File: src/rtl/spi_slave_driver.sv
// spi_slave_driver: CPOL=0/CPHA=0 SPI slave with synchronized pins, one-entry tx holding register and rx byte output.
module spi_slave_driver #(
  parameter int SYNC_STAGES = 2
) (
  input  logic       clk_i,
  input  logic       rst_i,
  input  logic [7:0] tx_data_bi,
  input  logic       tx_load_i,
  output logic       tx_pending_o,
  output logic [7:0] rx_data_bo,
  output logic       rx_valid_o,
  output logic       busy_o,
  input  logic       spi_sclk_i,
  input  logic       spi_mosi_i,
  input  logic       spi_cs_i,
  output logic       spi_miso_o
);
  typedef enum logic {IDLE, ACTIVE} state_e;
  state_e state_q, state_d;
  logic [SYNC_STAGES-1:0] sclk_sync_q, mosi_sync_q, cs_sync_q;
  logic sclk_prev_q, cs_prev_q;
  logic [7:0] hold_q, hold_d, tx_sh_q, tx_sh_d, rx_sh_q, rx_sh_d, rx_data_q, rx_data_d;
  logic pending_q, pending_d, reload_q, reload_d, rx_valid_q, rx_valid_d;
  logic [2:0] bitcnt_q, bitcnt_d;
  logic sclk_s, mosi_s, cs_s, sclk_rise, sclk_fall, cs_fall, cs_rise, load_sh;
  assign sclk_s    = sclk_sync_q[SYNC_STAGES-1];
  assign mosi_s    = mosi_sync_q[SYNC_STAGES-1];
  assign cs_s      = cs_sync_q[SYNC_STAGES-1];
  assign sclk_rise = sclk_s & ~sclk_prev_q;
  assign sclk_fall = ~sclk_s & sclk_prev_q;
  assign cs_fall   = ~cs_s & cs_prev_q;
  assign cs_rise   = cs_s & ~cs_prev_q;
  always_ff @(posedge clk_i or negedge rst_i) begin
    if (!rst_i) begin
      sclk_sync_q <= '0;
      mosi_sync_q <= '0;
      cs_sync_q   <= '1;
      sclk_prev_q <= 1'b0;
      cs_prev_q   <= 1'b1;
      state_q     <= IDLE;
      hold_q      <= 8'h00;
      pending_q   <= 1'b0;
      tx_sh_q     <= 8'h00;
      rx_sh_q     <= 8'h00;
      rx_data_q   <= 8'h00;
      rx_valid_q  <= 1'b0;
      bitcnt_q    <= 3'd0;
      reload_q    <= 1'b0;
    end else begin
      sclk_sync_q <= {sclk_sync_q[SYNC_STAGES-2:0], spi_sclk_i};
      mosi_sync_q <= {mosi_sync_q[SYNC_STAGES-2:0], spi_mosi_i};
      cs_sync_q   <= {cs_sync_q[SYNC_STAGES-2:0], spi_cs_i};
      sclk_prev_q <= sclk_s;
      cs_prev_q   <= cs_s;
      state_q     <= state_d;
      hold_q      <= hold_d;
      pending_q   <= pending_d;
      tx_sh_q     <= tx_sh_d;
      rx_sh_q     <= rx_sh_d;
      rx_data_q   <= rx_data_d;
      rx_valid_q  <= rx_valid_d;
      bitcnt_q    <= bitcnt_d;
      reload_q    <= reload_d;
    end
  end
  always_comb begin
    state_d    = state_q;
    hold_d     = hold_q;
    pending_d  = pending_q;
    tx_sh_d    = tx_sh_q;
    rx_sh_d    = rx_sh_q;
    rx_data_d  = rx_data_q;
    rx_valid_d = 1'b0;
    bitcnt_d   = bitcnt_q;
    reload_d   = reload_q;
    load_sh    = 1'b0;
    if (state_q == IDLE) begin
      if (cs_fall) begin
        state_d  = ACTIVE;
        load_sh  = 1'b1;
        bitcnt_d = 3'd0;
        reload_d = 1'b0;
      end
    end else if (cs_rise) begin
      state_d  = IDLE;
      bitcnt_d = 3'd0;
      reload_d = 1'b0;
    end else begin
      if (sclk_rise) begin
        rx_sh_d  = {rx_sh_q[6:0], mosi_s};
        bitcnt_d = bitcnt_q + 3'd1;
        if (bitcnt_q == 3'd7) begin
          rx_data_d  = {rx_sh_q[6:0], mosi_s};
          rx_valid_d = 1'b1;
          reload_d   = 1'b1;
        end
      end
      if (sclk_fall) begin
        load_sh  = reload_q;
        reload_d = 1'b0;
        tx_sh_d  = {tx_sh_q[6:0], 1'b0};
      end
    end
    // A shifter load takes the old hold content; a same-cycle tx_load_i lands afterwards
    if (load_sh) begin
      tx_sh_d   = pending_q ? hold_q : 8'h00;
      pending_d = 1'b0;
    end
    if (tx_load_i) begin
      hold_d    = tx_data_bi;
      pending_d = 1'b1;
    end
  end
  assign tx_pending_o = pending_q;
  assign rx_data_bo   = rx_data_q;
  assign rx_valid_o   = rx_valid_q;
  assign busy_o       = ~cs_s;
  assign spi_miso_o   = tx_sh_q[7] & ~cs_s;
endmodule

File: config.mk
export PLATFORM = ihp-sg13g2
export DESIGN_NAME = spi_slave_driver
export DESIGN_NICKNAME = d
export VERILOG_FILES = /design/src/rtl/spi_slave_driver.sv
export SDC_FILE = /design/constraint.sdc
export NUM_CORES = 1
export LEC_CHECK = 0
export BUFFER_PORTS_ARGS = -buffer_cell sg13g2_buf_4
export CAP_MARGIN = 20
export CORE_ASPECT_RATIO = 0.8
export CORE_MARGIN = 20
export CORE_UTILIZATION = 47
export CTS_CLUSTER_SIZE = 7
export DETAILED_ROUTE_END_ITERATION = 6
export PLACE_DENSITY = 0.84
export SYNTH_ARGS = -nofsm -noshare
export SYNTH_HDL_FRONTEND = slang
export SYNTH_SLANG_ARGS = --single-unit
File: constraint.sdc
create_clock -name clk_i -period 0.94 [get_ports clk_i]
set_input_delay 0.094 -clock clk_i [delete_from_list [all_inputs] [get_ports clk_i]]
set_output_delay 0.094 -clock clk_i [all_outputs]
set_load 0.02 [all_outputs]
==> results by group, run 1 <==
Status
  – Status: finished, violations left
  – Failing checks: setup timing

Clock network
  – Root buffer cell: buf_4
  – Clk slew on worst S/H paths: 50 ps
  – CTS Buf Count: 9
  – CTS Buffer Depth: 2
  – Later-pin clock latency in the skew report: 220 ps
  – Clk sinks: 46
  – CTS tree: done
  – H-Tree Depth: 3

Flow run
  – Max Cap Viol: 0

STA
  – Max-fanout violation count: 0
  – Fin crit share: 106%
  – Clk_skew: 6.81 ps
  – FMAX: 1000 MHz
  – Post-route minimum period: 997 ps
  – Hold WS: 60.8 ps
  – Slew headroom: 93.4%
  – Slew of the pin with the lowest slew margin: 165 ps
  – Final WS setup: -56.7 ps
  – RSZ-0062 raised after global routing: yes
  – Setup violators final: 9
  – Max Slew Vio Count: 0
  – Final Hold Fails: 0
  – Setup TNS: -361 ps

Route
  – Routed len/inst: 25.7 microns
  – Vias per inst: 6.12
  – WL Metal4: 255 microns
  – DRC errors left: 0
  – First DRT Iteration DRCs: 52
  – Metal3 WL post-DR: 2250 microns
  – Routed vias: 1,310
  – Final WL: 5500 microns
  – DRT Metal2 WL: 3000 microns
  – Post-DRT Antenna Nets: 0
  – Drt pass-1 iters: 4

Setup path
  – Setup slack, reg-to-reg: -60 ps
  – Critical Path Start Type: flop
  – Critical Setup Path Class: reg -> reg
  – Crit. Startpoint: sclk_prev_q
  – Reg-to-reg critical path endpoint: tx_sh_q[3]
  – Worst Path Required: 1030 ps
  – Critical Path Sink Type: flop
  – Worst Setup EP: tx_sh_q[3]
  – Worst Reg-to-Reg Cells: 6
  – Crit path max fanout: 8
  – WP data arrival: 1080 ps
  – RR Startpoint: sclk_prev_q

Floorplanning
  – Tap cells: 0
  – I/O pins: 26
  – Die Height: 116 microns
  – Die W: 135 microns
  – Die area: 15,600 sq um
  – Core area: 6790 sq um
  – Starting Density: 49.7%
  – Std-Cell Rows: 19

Yosys
  – Library cells used by synthesis: 23
  – Synthesized flop and latch total: 46
  – Share of the synthesized area in the top cell type: 66.8%
  – Post-synth top area cell: dfrbpq_1
  – Synth Instances: 146
  – Seq/Total Area, Yosys: 66.8%
  – Yosys Warn Count: 1
  – Mapped Area: 3370 sq um
  – Synth Net Count: 160
  – Syn avg cell area: 23.1 sq um
  – Top-count cell post-synth: dfrbpq_1
  – Synth top cells by count: 46 x dfrbpq_1, 16 x mux2_1, 14 x inv_1
  – Synth area leaders: dfrbpq_1 67%, mux2_1 8.6%, mux2_2 4.1%
  – Top_reg_cell synth: dfrbpq_1

Layout
  – Share of layout cells above drive strength 1: 29.0%
  – Final nets: 223
  – Diode count: 0
  – Area grow syn2layout: 24.2%
  – Fillers: 302

Min path
  – Worst Hold Class: in -> reg

Global route
  – Vias in the first global route: 1,327
  – Initial antenna violation count: 0
  – Overall Global Routing Usage: 4.90%
  – Total gr overflow: 0
  – Global-route wire length before repair: 8550 microns
  – Largest net degree at the start of global routing: 9

Power and ir drop
  – LEAKAGE: 199 nW
  – Peak supply drop: 0.00782 V
  – Power Density: 1050 nW/um^2

Placement
  – I/O Buffers: 25
  – Post-DP HPWL: 4120 microns
  – Routability cong.: 0.503
  – Worst slack, placed: -35.2 ps
[worst min-delay path by stage]
stage                          end  cells past startpoint  slack [ps]          start
floorplan           mosi_sync_q[0]                      0         130     spi_mosi_i
global placement    sclk_sync_q[0]                      1         190     spi_sclk_i
CTS                      hold_q[3]                      2          50  tx_data_bi[3]
detailed placement    cs_sync_q[1]                      0         190   cs_sync_q[0]
finish                   hold_q[3]                      2          60  tx_data_bi[3]
global route             hold_q[3]                      2          40  tx_data_bi[3]
[kinds of logic (layout without fill, tap and decap cells)]
group,Yosys count,count (layout),synth area share (%)
simple gates,39,39,9.84
compound gates,18,18,6.34
buf+inv,20,88,4.30
mux,23,23,12.7
flops,46,46,66.8
[report_power, final]
| part | total, W | internal [W] | switching, W |
|---|---|---|---|
| clock network | 0.000831 | 0.000418 | 0.000413 |
| logic | 0.000419 | 0.000252 | 0.000167 |
| registers | 0.00314 | 0.00300 | 0.000139 |
[cells in the final DEF (no fill, tap or decap)]
master	instances
dfrbpq_1	43
buf_4	36
buf_1	25
inv_1	16
mux2_1	16
nand2_1	8
a221oi_1	8
mux2_2	7
buf_2	7
a21oi_1	6
nor2_2	5
nor2_1	5
nand3_1	4
nor3_1	4
nand2b_1	3
dfrbpq_2	3
dlygate4sd3_1	3
nor2b_2	2
o21ai_1	2
and2_1	2
a21o_1	2
nor2b_1	2
or2_1	1
nor3_2	1
or4_1	1
nand4_1	1
buf_8	1
[metal layers]
layer,vias to the layer above,track usage [%],part of all wire (%)
Metal5,-,0,0
Metal4,0,0,4.6
Metal3,39,7.21,41
Metal2,601,13.0,54
Metal1,670,-,-
[state kept, by name, summed over array words and instances (netlist names), 2 cells and up]
register,cells
hold_q,8
rx_data_bo,8
tx_sh_q,8
rx_sh_q,7
bitcnt_q,3
cs_sync_q,2
mosi_sync_q,2
sclk_sync_q,2
[timing repair]
action / 4_1_cts / 5_1_grt
setup buffers: 1 / 6
pin swaps: 0 / 7
endpoints found under the hold margin: 3 / 0
hold buffers: 3 / 0
endpoints found under the setup margin: 7 / 24
cloned: 0 / 0
gates resized for setup: 4 / 10
[critical path, stage by stage, from the launching register on]
cell and delay [ps]:
dfrbpq_1 210, nand2b_1 90, buf_2 90, nor3_2 130, a21o_1 170, buf_8 100, a221oi_1 70
[metrics by stage]
step / utilization, % / total power (W) / cells / instance area (sq um)
after detailed placement: 56.9 / 0.00356 / 188 / 3860
after floorplan: - / 0.00338 / 146 / 3380
after CTS: 60.5 / 0.00440 / 208 / 4110
after global routing: 61.7 / 0.00455 / 214 / 4190
final: 61.7 / 0.00439 / 214 / 4190
after global placement: 56.9 / 0.00351 / 188 / 3860
[area by class of cell]
cell class | instances | area, sq um | share of cell area, %
Clock buffer | 14 | 167 | 3.98
Clock inverter | 2 | 10.9 | 0.260
Inverter | 14 | 76.2 | 1.82
Multi-Input combinational cell | 80 | 1010 | 24.0
Sequential cell | 46 | 2260 | 53.9
Timing Repair Buffer | 58 | 673 | 16.1
No activity file was read; power rests on OpenSTA's default activity.
==> run 2, diff against run 1 <==
--- a/config.mk
+++ b/config.mk
@@ -7,12 +7,12 @@
 export LEC_CHECK = 0
 export BUFFER_PORTS_ARGS = -buffer_cell sg13g2_buf_4
 export CAP_MARGIN = 20
-export CORE_ASPECT_RATIO = 0.8
 export CORE_MARGIN = 20
 export CORE_UTILIZATION = 47
 export CTS_CLUSTER_SIZE = 7
 export DETAILED_ROUTE_END_ITERATION = 6
 export PLACE_DENSITY = 0.84
+export SLEW_MARGIN = 20
 export SYNTH_ARGS = -nofsm -noshare
 export SYNTH_HDL_FRONTEND = slang
 export SYNTH_SLANG_ARGS = --single-unit
==> constraint.sdc (replaced) <==
create_clock -name clk_i -period 0.94 [get_ports clk_i]
set_input_delay 0.047 -clock clk_i [delete_from_list [all_inputs] [get_ports clk_i]]
set_output_delay 0.047 -clock clk_i [all_outputs]
set_load 0.02 [all_outputs]
==> run 2 against run 1 <==
  * The run now ends clean
  * Cell count up 1.9%
  * Clock skew fell by 2.6 ps
  * Sequential share of layout area is 1.4 points lower
  * Sequential cell count stayed put
  * Global-route usage fell by 0.33 points
  * Design area increased by 2.5%
  * Worst setup slack better by 59 ps
  * Combinational power hardly changed
  * Die area down 0.27%
  * Core utilization up 2.3 points
  * Clock power barely moved
  * Sequential power about the same
  * Critical endpoint is now tx_sh_q[6]
==> results by group, run 2 (synthesis gave the netlist of run 1 again) <==
Setup path
  – WP data arrival: 1030 ps (was 1080 ps)
  – Reg-to-reg critical path endpoint: tx_sh_q[6] (was tx_sh_q[3])
  – CP max stage delay: 190 ps (was 210 ps)
  – Setup slack, reg-to-reg: 3 ps (was -60 ps)
  – CP cell instances: nand2b_2 -> nor3_2 -> a21o_1 -> buf_8 -> a221oi_1 (was nand2b_1 -> buf_2 -> nor3_2 -> a21o_1 -> buf_8 -> a221oi_1)
  – RR Startpoint: sclk_sync_q[1] (was sclk_prev_q)
  – Crit path max fanout: 7 (was 8)
  – Critical Path Sink Type: flop (unchanged)
  – Critical Setup Path Class: reg -> reg (unchanged)
  – Critical-path top delay cell: dfrbpq_1 (unchanged)
  – Worst Path Required: 1040 ps (was 1030 ps)
  – Critical Path Start Type: flop (unchanged)
  – Worst Reg-to-Reg Cells: 5 (was 6)

Floorplanning
  – Tap cells: 0 (unchanged)
  – Die W: 125 microns (was 135 microns)
  – Std-Cell Rows: 21 (was 19)
  – Die Height: 125 microns (was 116 microns)
  – Starting Density: 50.3% (was 49.7%)
  – Core area: 6710 sq um (was 6790 sq um)
  – Die area: 15,600 sq um (about the same)
  – I/O pins: 26 (unchanged)

Clock network
  – Clk slew on worst S/H paths: 40 ps (was 50 ps)
  – Clk sinks: 46 (unchanged)
  – CTS Buf Count: 9 (unchanged)
  – Root buffer cell: buf_4 (unchanged)
  – CTS tree: done (unchanged)
  – Later-pin clock latency in the skew report: 230 ps (was 220 ps)
  – CTS Buffer Depth: 2 (unchanged)
  – H-Tree Depth: 3 (unchanged)

Layout
  – Area grow syn2layout: 27.3% (was 24.2%)
  – Diode count: 0 (unchanged)
  – Fillers: 300 (was 302)
  – Non-filler cells, final: 218 (was 214)
  – Final nets: 227 (was 223)
  – Most frequent cells in the layout: 45 x dfrbpq_1, 36 x buf_4, 25 x buf_1, 16 x inv_1, 16 x mux2_1 (was 43 x dfrbpq_1, 36 x buf_4, 25 x buf_1, 16 x inv_1, 16 x mux2_1)
  – Most common cell after layout, fill and taps aside: dfrbpq_1 (unchanged)
  – Share of layout cells above drive strength 1: 25.2% (was 29.0%)

Global route
  – Global-route wire length before repair: 7870 microns (was 8550 microns)
  – Largest net degree at the start of global routing: 9 (unchanged)
  – Total gr overflow: 0 (unchanged)
  – Overall Global Routing Usage: 4.57% (was 4.90%)
  – Initial antenna violation count: 0 (unchanged)
  – Vias in the first global route: 1,278 (was 1,327)

STA
  – Max-fanout violation count: 0 (unchanged)
  – Slew of the pin with the lowest slew margin: 188 ps (was 165 ps)
  – Setup violators final: 0 (was 9)
  – Setup TNS: 0 ps (was -361 ps)
  – Slew headroom: 92.5% (was 93.4%)
  – Fin crit share: 99.7% (was 106%)
  – RSZ-0062 raised after global routing: yes (unchanged)
  – Hold WS: 17.5 ps (was 60.8 ps)
  – Final Hold Fails: 0 (unchanged)
  – Max Slew Vio Count: 0 (unchanged)
  – Clk_skew: 4.17 ps (was 6.81 ps)
  – Post-route minimum period: 937 ps (was 997 ps)
  – FMAX: 1070 MHz (was 1000 MHz)

Route
  – First DRT Iteration DRCs: 38 (was 52)
  – Final WL: 5000 microns (was 5500 microns)
  – Routed len/inst: 22.9 microns (was 25.7 microns)
  – DRC errors left: 0 (unchanged)
  – Vias per inst: 5.76 (was 6.12)
  – Drt pass-1 iters: 4 (unchanged)
  – Routed vias: 1,255 (was 1,310)
  – Post-DRT Antenna Nets: 0 (unchanged)

Power and ir drop
  – Power Density: 1020 nW/um^2 (was 1050 nW/um^2)
  – Power Total: 0.00438 W (was 0.00439 W)
  – LEAKAGE: 187 nW (was 199 nW)
  – Peak supply drop: 0.00529 V (was 0.00782 V)

Placement
  – I/O Buffers: 25 (unchanged)
  – Routability cong.: 0.501 (was 0.503)
  – Post-DP HPWL: 3690 microns (was 4120 microns)
  – Placed insts: 186 (was 188)

Flow run
  – Max Cap Viol: 0 (unchanged)

Min path
  – Worst Hold Class: in -> async (was in -> reg)

Status
  – Status: finished, final reports clean (was finished, violations left)
## run 2: stage by stage
step                      setup WS [ps]  utilization, %  cell area (sq um)
after floorplan                   -19.4               -               3380
after global placement             54.9            57.7               3870
after detailed placement          -64.2            57.7               3870
after CTS                         -8.17            61.9               4150
after global routing              -58.7            64.0               4290
final                              2.58            64.0               4290
## run 2: what timing repair did
action,in CTS,in global routing
gates cloned,0,0
hold buffers,5,6
endpoints found under the hold margin,5,6
setup buffers,1,4
pin swaps,2,6
setup endpoints to repair,10,24
resized for setup,4,2
## run 2: power breakdown
part           internal (W)  switching (W)  total (W)
Combinational      0.000267       0.000150   0.000417
Sequential          0.00300       0.000130    0.00313
Clock              0.000417       0.000411   0.000829
Total               0.00369       0.000691    0.00438
## run 2: worst max path at each step
stage               slack (ps)       endpoint      startpoint
floorplan                  -20  rx_data_bo[0]  sclk_sync_q[1]
global placement            50  rx_data_bo[6]  sclk_sync_q[1]
detailed placement         -60     tx_sh_q[4]         state_q
CTS                         -8     tx_sh_q[6]       cs_prev_q
global route               -60  rx_data_bo[1]  sclk_sync_q[1]
finish                       3     tx_sh_q[6]  sclk_sync_q[1]
## run 2: cell type report
cell class	instances	area, sq um	area share (%)
flip-flops and latches	46	2260	52.5
clock buffers	14	167	3.89
multi-input cells	80	1000	23.4
repair buffers	62	782	18.2
inverters	14	76.2	1.77
clock inverters	2	10.9	0.253
## run 2: worst max-delay path, delay by kind of cell (launching register included)
family          cells  cell delay [ps]
simple gates        2              270
compound gates      2              250
flops               1              190
buf+inv             1              100
## run 2: layer usage
| metal | global-route usage [%] | vias up | wire length, microns |
|---|---|---|---|
| Metal1 | - | 677 | - |
| Metal2 | 12.0 | 532 | 2710 |
| Metal3 | 6.81 | 46 | 2030 |
| Metal4 | 0.120 | 0 | 249 |
| Metal5 | 0 | - | 0 |
==> run 3, diff against run 2 <==
--- a/config.mk
+++ b/config.mk
@@ -7,11 +7,13 @@
 export LEC_CHECK = 0
 export BUFFER_PORTS_ARGS = -buffer_cell sg13g2_buf_4
 export CAP_MARGIN = 20
+export CELL_PAD_IN_SITES_DETAIL_PLACEMENT = 1
+export CELL_PAD_IN_SITES_GLOBAL_PLACEMENT = 1
 export CORE_MARGIN = 20
-export CORE_UTILIZATION = 47
+export CORE_UTILIZATION = 42
 export CTS_CLUSTER_SIZE = 7
 export DETAILED_ROUTE_END_ITERATION = 6
-export PLACE_DENSITY = 0.84
+export PLACE_DENSITY = 0.88
 export SLEW_MARGIN = 20
 export SYNTH_ARGS = -nofsm -noshare
 export SYNTH_HDL_FRONTEND = slang
==> run 3 against run 2 <==
  * The run now ends with setup timing unresolved
  * Worst hold slack improved by 16 ps
  * Non-clock buffer count is 4 higher
  * Largest cell class unchanged
  * Sequential share of layout area down 0.29 points
  * Critical endpoint is now tx_sh_q[3]
  * Worst setup slack got worse by 54 ps
  * Highest routed layer unchanged
==> results by group, run 3 (synthesis gave the netlist of run 1 again) <==
Power and ir drop
  – Power Density: 1020 nW/um^2 (about the same)
  – Seq pwr share: 71.2% (was 71.5%)
  – Clk pwr share: 19.0% (was 18.9%)
  – Net load switching power: 0.000725 W (was 0.000691 W)
  – LEAKAGE: 229 nW (was 187 nW)
  – Power share of the combinational group: 9.8% (was 9.5%)
  – Pint: 0.00369 W (about the same)
  – Switching portion of total power: 16.4% (was 15.8%)
  – Peak supply drop: 0.00653 V (was 0.00529 V)

Route
  – Metal3 WL post-DR: 2360 microns (was 2030 microns)
  – Vias per inst: 5.73 (was 5.76)
  – Top Layer Used: Metal4 (unchanged)
  – First DRT Iteration DRCs: 67 (was 38)
  – DRC errors left: 0 (unchanged)
  – Post-DRT Antenna Nets: 0 (unchanged)
  – Routed len/inst: 25.9 microns (was 22.9 microns)
  – Drt pass-1 iters: 4 (unchanged)
  – WL Metal4: 54 microns (was 249 microns)
  – DRT Metal2 WL: 3340 microns (was 2710 microns)
  – Routed vias: 1,272 (was 1,255)
  – Final WL: 5750 microns (was 5000 microns)

Layout
  – Post-layout util: 55.7% (was 64.0%)
  – Diode count: 0 (unchanged)
  – Most common cell after layout, fill and taps aside: dfrbpq_1 (unchanged)
  – Share of layout cells above drive strength 1: 25.7% (was 25.2%)
  – Final nets: 231 (was 227)
  – Area grow syn2layout: 28.1% (was 27.3%)
  – Most frequent cells in the layout: 44 x dfrbpq_1, 37 x buf_4, 25 x buf_1, 16 x inv_1, 16 x mux2_1 (was 45 x dfrbpq_1, 36 x buf_4, 25 x buf_1, 16 x inv_1, 16 x mux2_1)

Setup path
  – Crit path max fanout: 8 (was 7)
  – Worst Path Required: 1040 ps (about the same)
  – Critical Path Start Type: flop (unchanged)
  – Critical Path Sink Type: flop (unchanged)
  – Critical Setup Path Class: reg -> reg (unchanged)
  – WP data arrival: 1090 ps (was 1030 ps)

Clock network
  – CTS Buffer Depth: 2 (unchanged)
  – CTS tree: done (unchanged)
  – Root buffer cell: buf_4 (unchanged)
  – Clk slew on worst S/H paths: 50 ps (was 40 ps)
  – CTS Buf Count: 9 (unchanged)
  – Later-pin clock latency in the skew report: 230 ps (about the same)
  – H-Tree Depth: 3 (unchanged)
  – Clk sinks: 46 (unchanged)

STA
  – Post-route minimum period: 992 ps (was 937 ps)
  – Setup violators final: 9 (was 0)
  – Max-fanout violation count: 0 (unchanged)
  – RSZ-0062 raised after global routing: yes (unchanged)
  – Clk_skew: 4.93 ps (was 4.17 ps)
  – Final WS setup: -51.6 ps (was 2.58 ps)
  – Max Slew Vio Count: 0 (unchanged)
  – Final Hold Fails: 0 (unchanged)
  – Slew of the pin with the lowest slew margin: 213 ps (was 188 ps)
  – FMAX: 1010 MHz (was 1070 MHz)
  – Fin crit share: 105% (was 99.7%)
  – Slew headroom: 91.5% (was 92.5%)

Min path
  – Worst Hold Class: in -> reg (was in -> async)

Placement
  – I/O Buffers: 25 (unchanged)
  – Post-DP HPWL: 4160 microns (was 3690 microns)
  – Routability cong.: 0.524 (was 0.501)
  – Worst slack, placed: -63.1 ps (was -64.2 ps)

Floorplanning
  – Starting Density: 43.5% (was 50.3%)
  – Die Height: 130 microns (was 125 microns)
  – Tap cells: 0 (unchanged)
  – Die W: 130 microns (was 125 microns)
  – Die area: 16,800 sq um (was 15,600 sq um)
  – Std-Cell Rows: 23 (was 21)
  – Core area: 7760 sq um (was 6710 sq um)
  – I/O pins: 26 (unchanged)

Global route
  – Initial antenna violation count: 0 (unchanged)
  – Global-route wire length before repair: 8810 microns (was 7870 microns)
  – Overall Global Routing Usage: 4.84% (was 4.57%)
  – Vias in the first global route: 1,368 (was 1,278)
  – Total gr overflow: 0 (unchanged)
  – Largest net degree at the start of global routing: 9 (unchanged)

Status
  – Failing checks: setup timing
  – Status: finished, violations left (was finished, final reports clean)

Flow run
  – Max Cap Viol: 0 (unchanged)
==> run 3: repair_timing <==
action,4_1_cts,5_1_grt
endpoints found under the hold margin,8,4
resized for setup,3,5
pin swaps,1,7
hold buffers,8,4
endpoints found under the setup margin,8,25
setup buffers,1,5
==> run 3: path summary, 6_finish.rpt <==
path	start	end	slack [ps]	depth (start not counted)
max in group asynchronous	rst_i	hold_q[1]	230	4
setup reg to reg	sclk_sync_q[1]	tx_sh_q[3]	-50	6
hold reg to reg	mosi_sync_q[0]	mosi_sync_q[1]	190	0
min in group asynchronous	rst_i	mosi_sync_q[1]	380	2
setup / recovery	sclk_sync_q[1]	tx_sh_q[3]	-50	6
hold / removal	tx_load_i	hold_q[7]	30	2
==> run 3: layout make-up <==
type | count | area (sq um)
fillers | 461 | 3440
multi-input cells | 80 | 994
clock buffers | 14 | 167
repair buffers | 66 | 816
inverters | 14 | 76.2
flip-flops and latches | 46 | 2260
clock inverters | 2 | 10.9
==> run 3: power groups by stage <==
| stage | combinational (W) | sequential [W] | clock, W |
|---|---|---|---|
| final | 0.000435 | 0.00314 | 0.000839 |
| after floorplan | 0.000255 | 0.00312 | 0 |
| after CTS | 0.000419 | 0.00315 | 0.000862 |
| after global placement | 0.000367 | 0.00315 | 0 |
| after detailed placement | 0.000391 | 0.00317 | 0 |
| after global routing | 0.000474 | 0.00317 | 0.000939 |
==> run 3: critical path: stages, from the launching register on <==
cell      delay, ps
dfrbpq_2        190
nand2b_1        110
buf_1            90
nor3_2          130
a21o_1          170
buf_8            90
a221oi_1         60
==> run 3: metrics by stage <==
stage / total power, W / instances / TNS, ps / area [sq um] / hold WS (ps)
after floorplan: 0.00338 / 146 / -155 / 3380 / 79.2
after global placement: 0.00352 / 188 / 0 / 3870 / 139
after detailed placement: 0.00356 / 188 / -93.9 / 3870 / 139
after CTS: 0.00443 / 213 / 0 / 4210 / 0.140
after global routing: 0.00458 / 222 / -1310 / 4320 / 7.60
final: 0.00442 / 222 / -326 / 4320 / 33.7
==> run 3: per-layer routing <==
layer,global-route usage (%),up-vias
Metal1,-,687
Metal2,13.0,573
Metal3,7.18,12
Metal4,0,0
Metal5,0,-
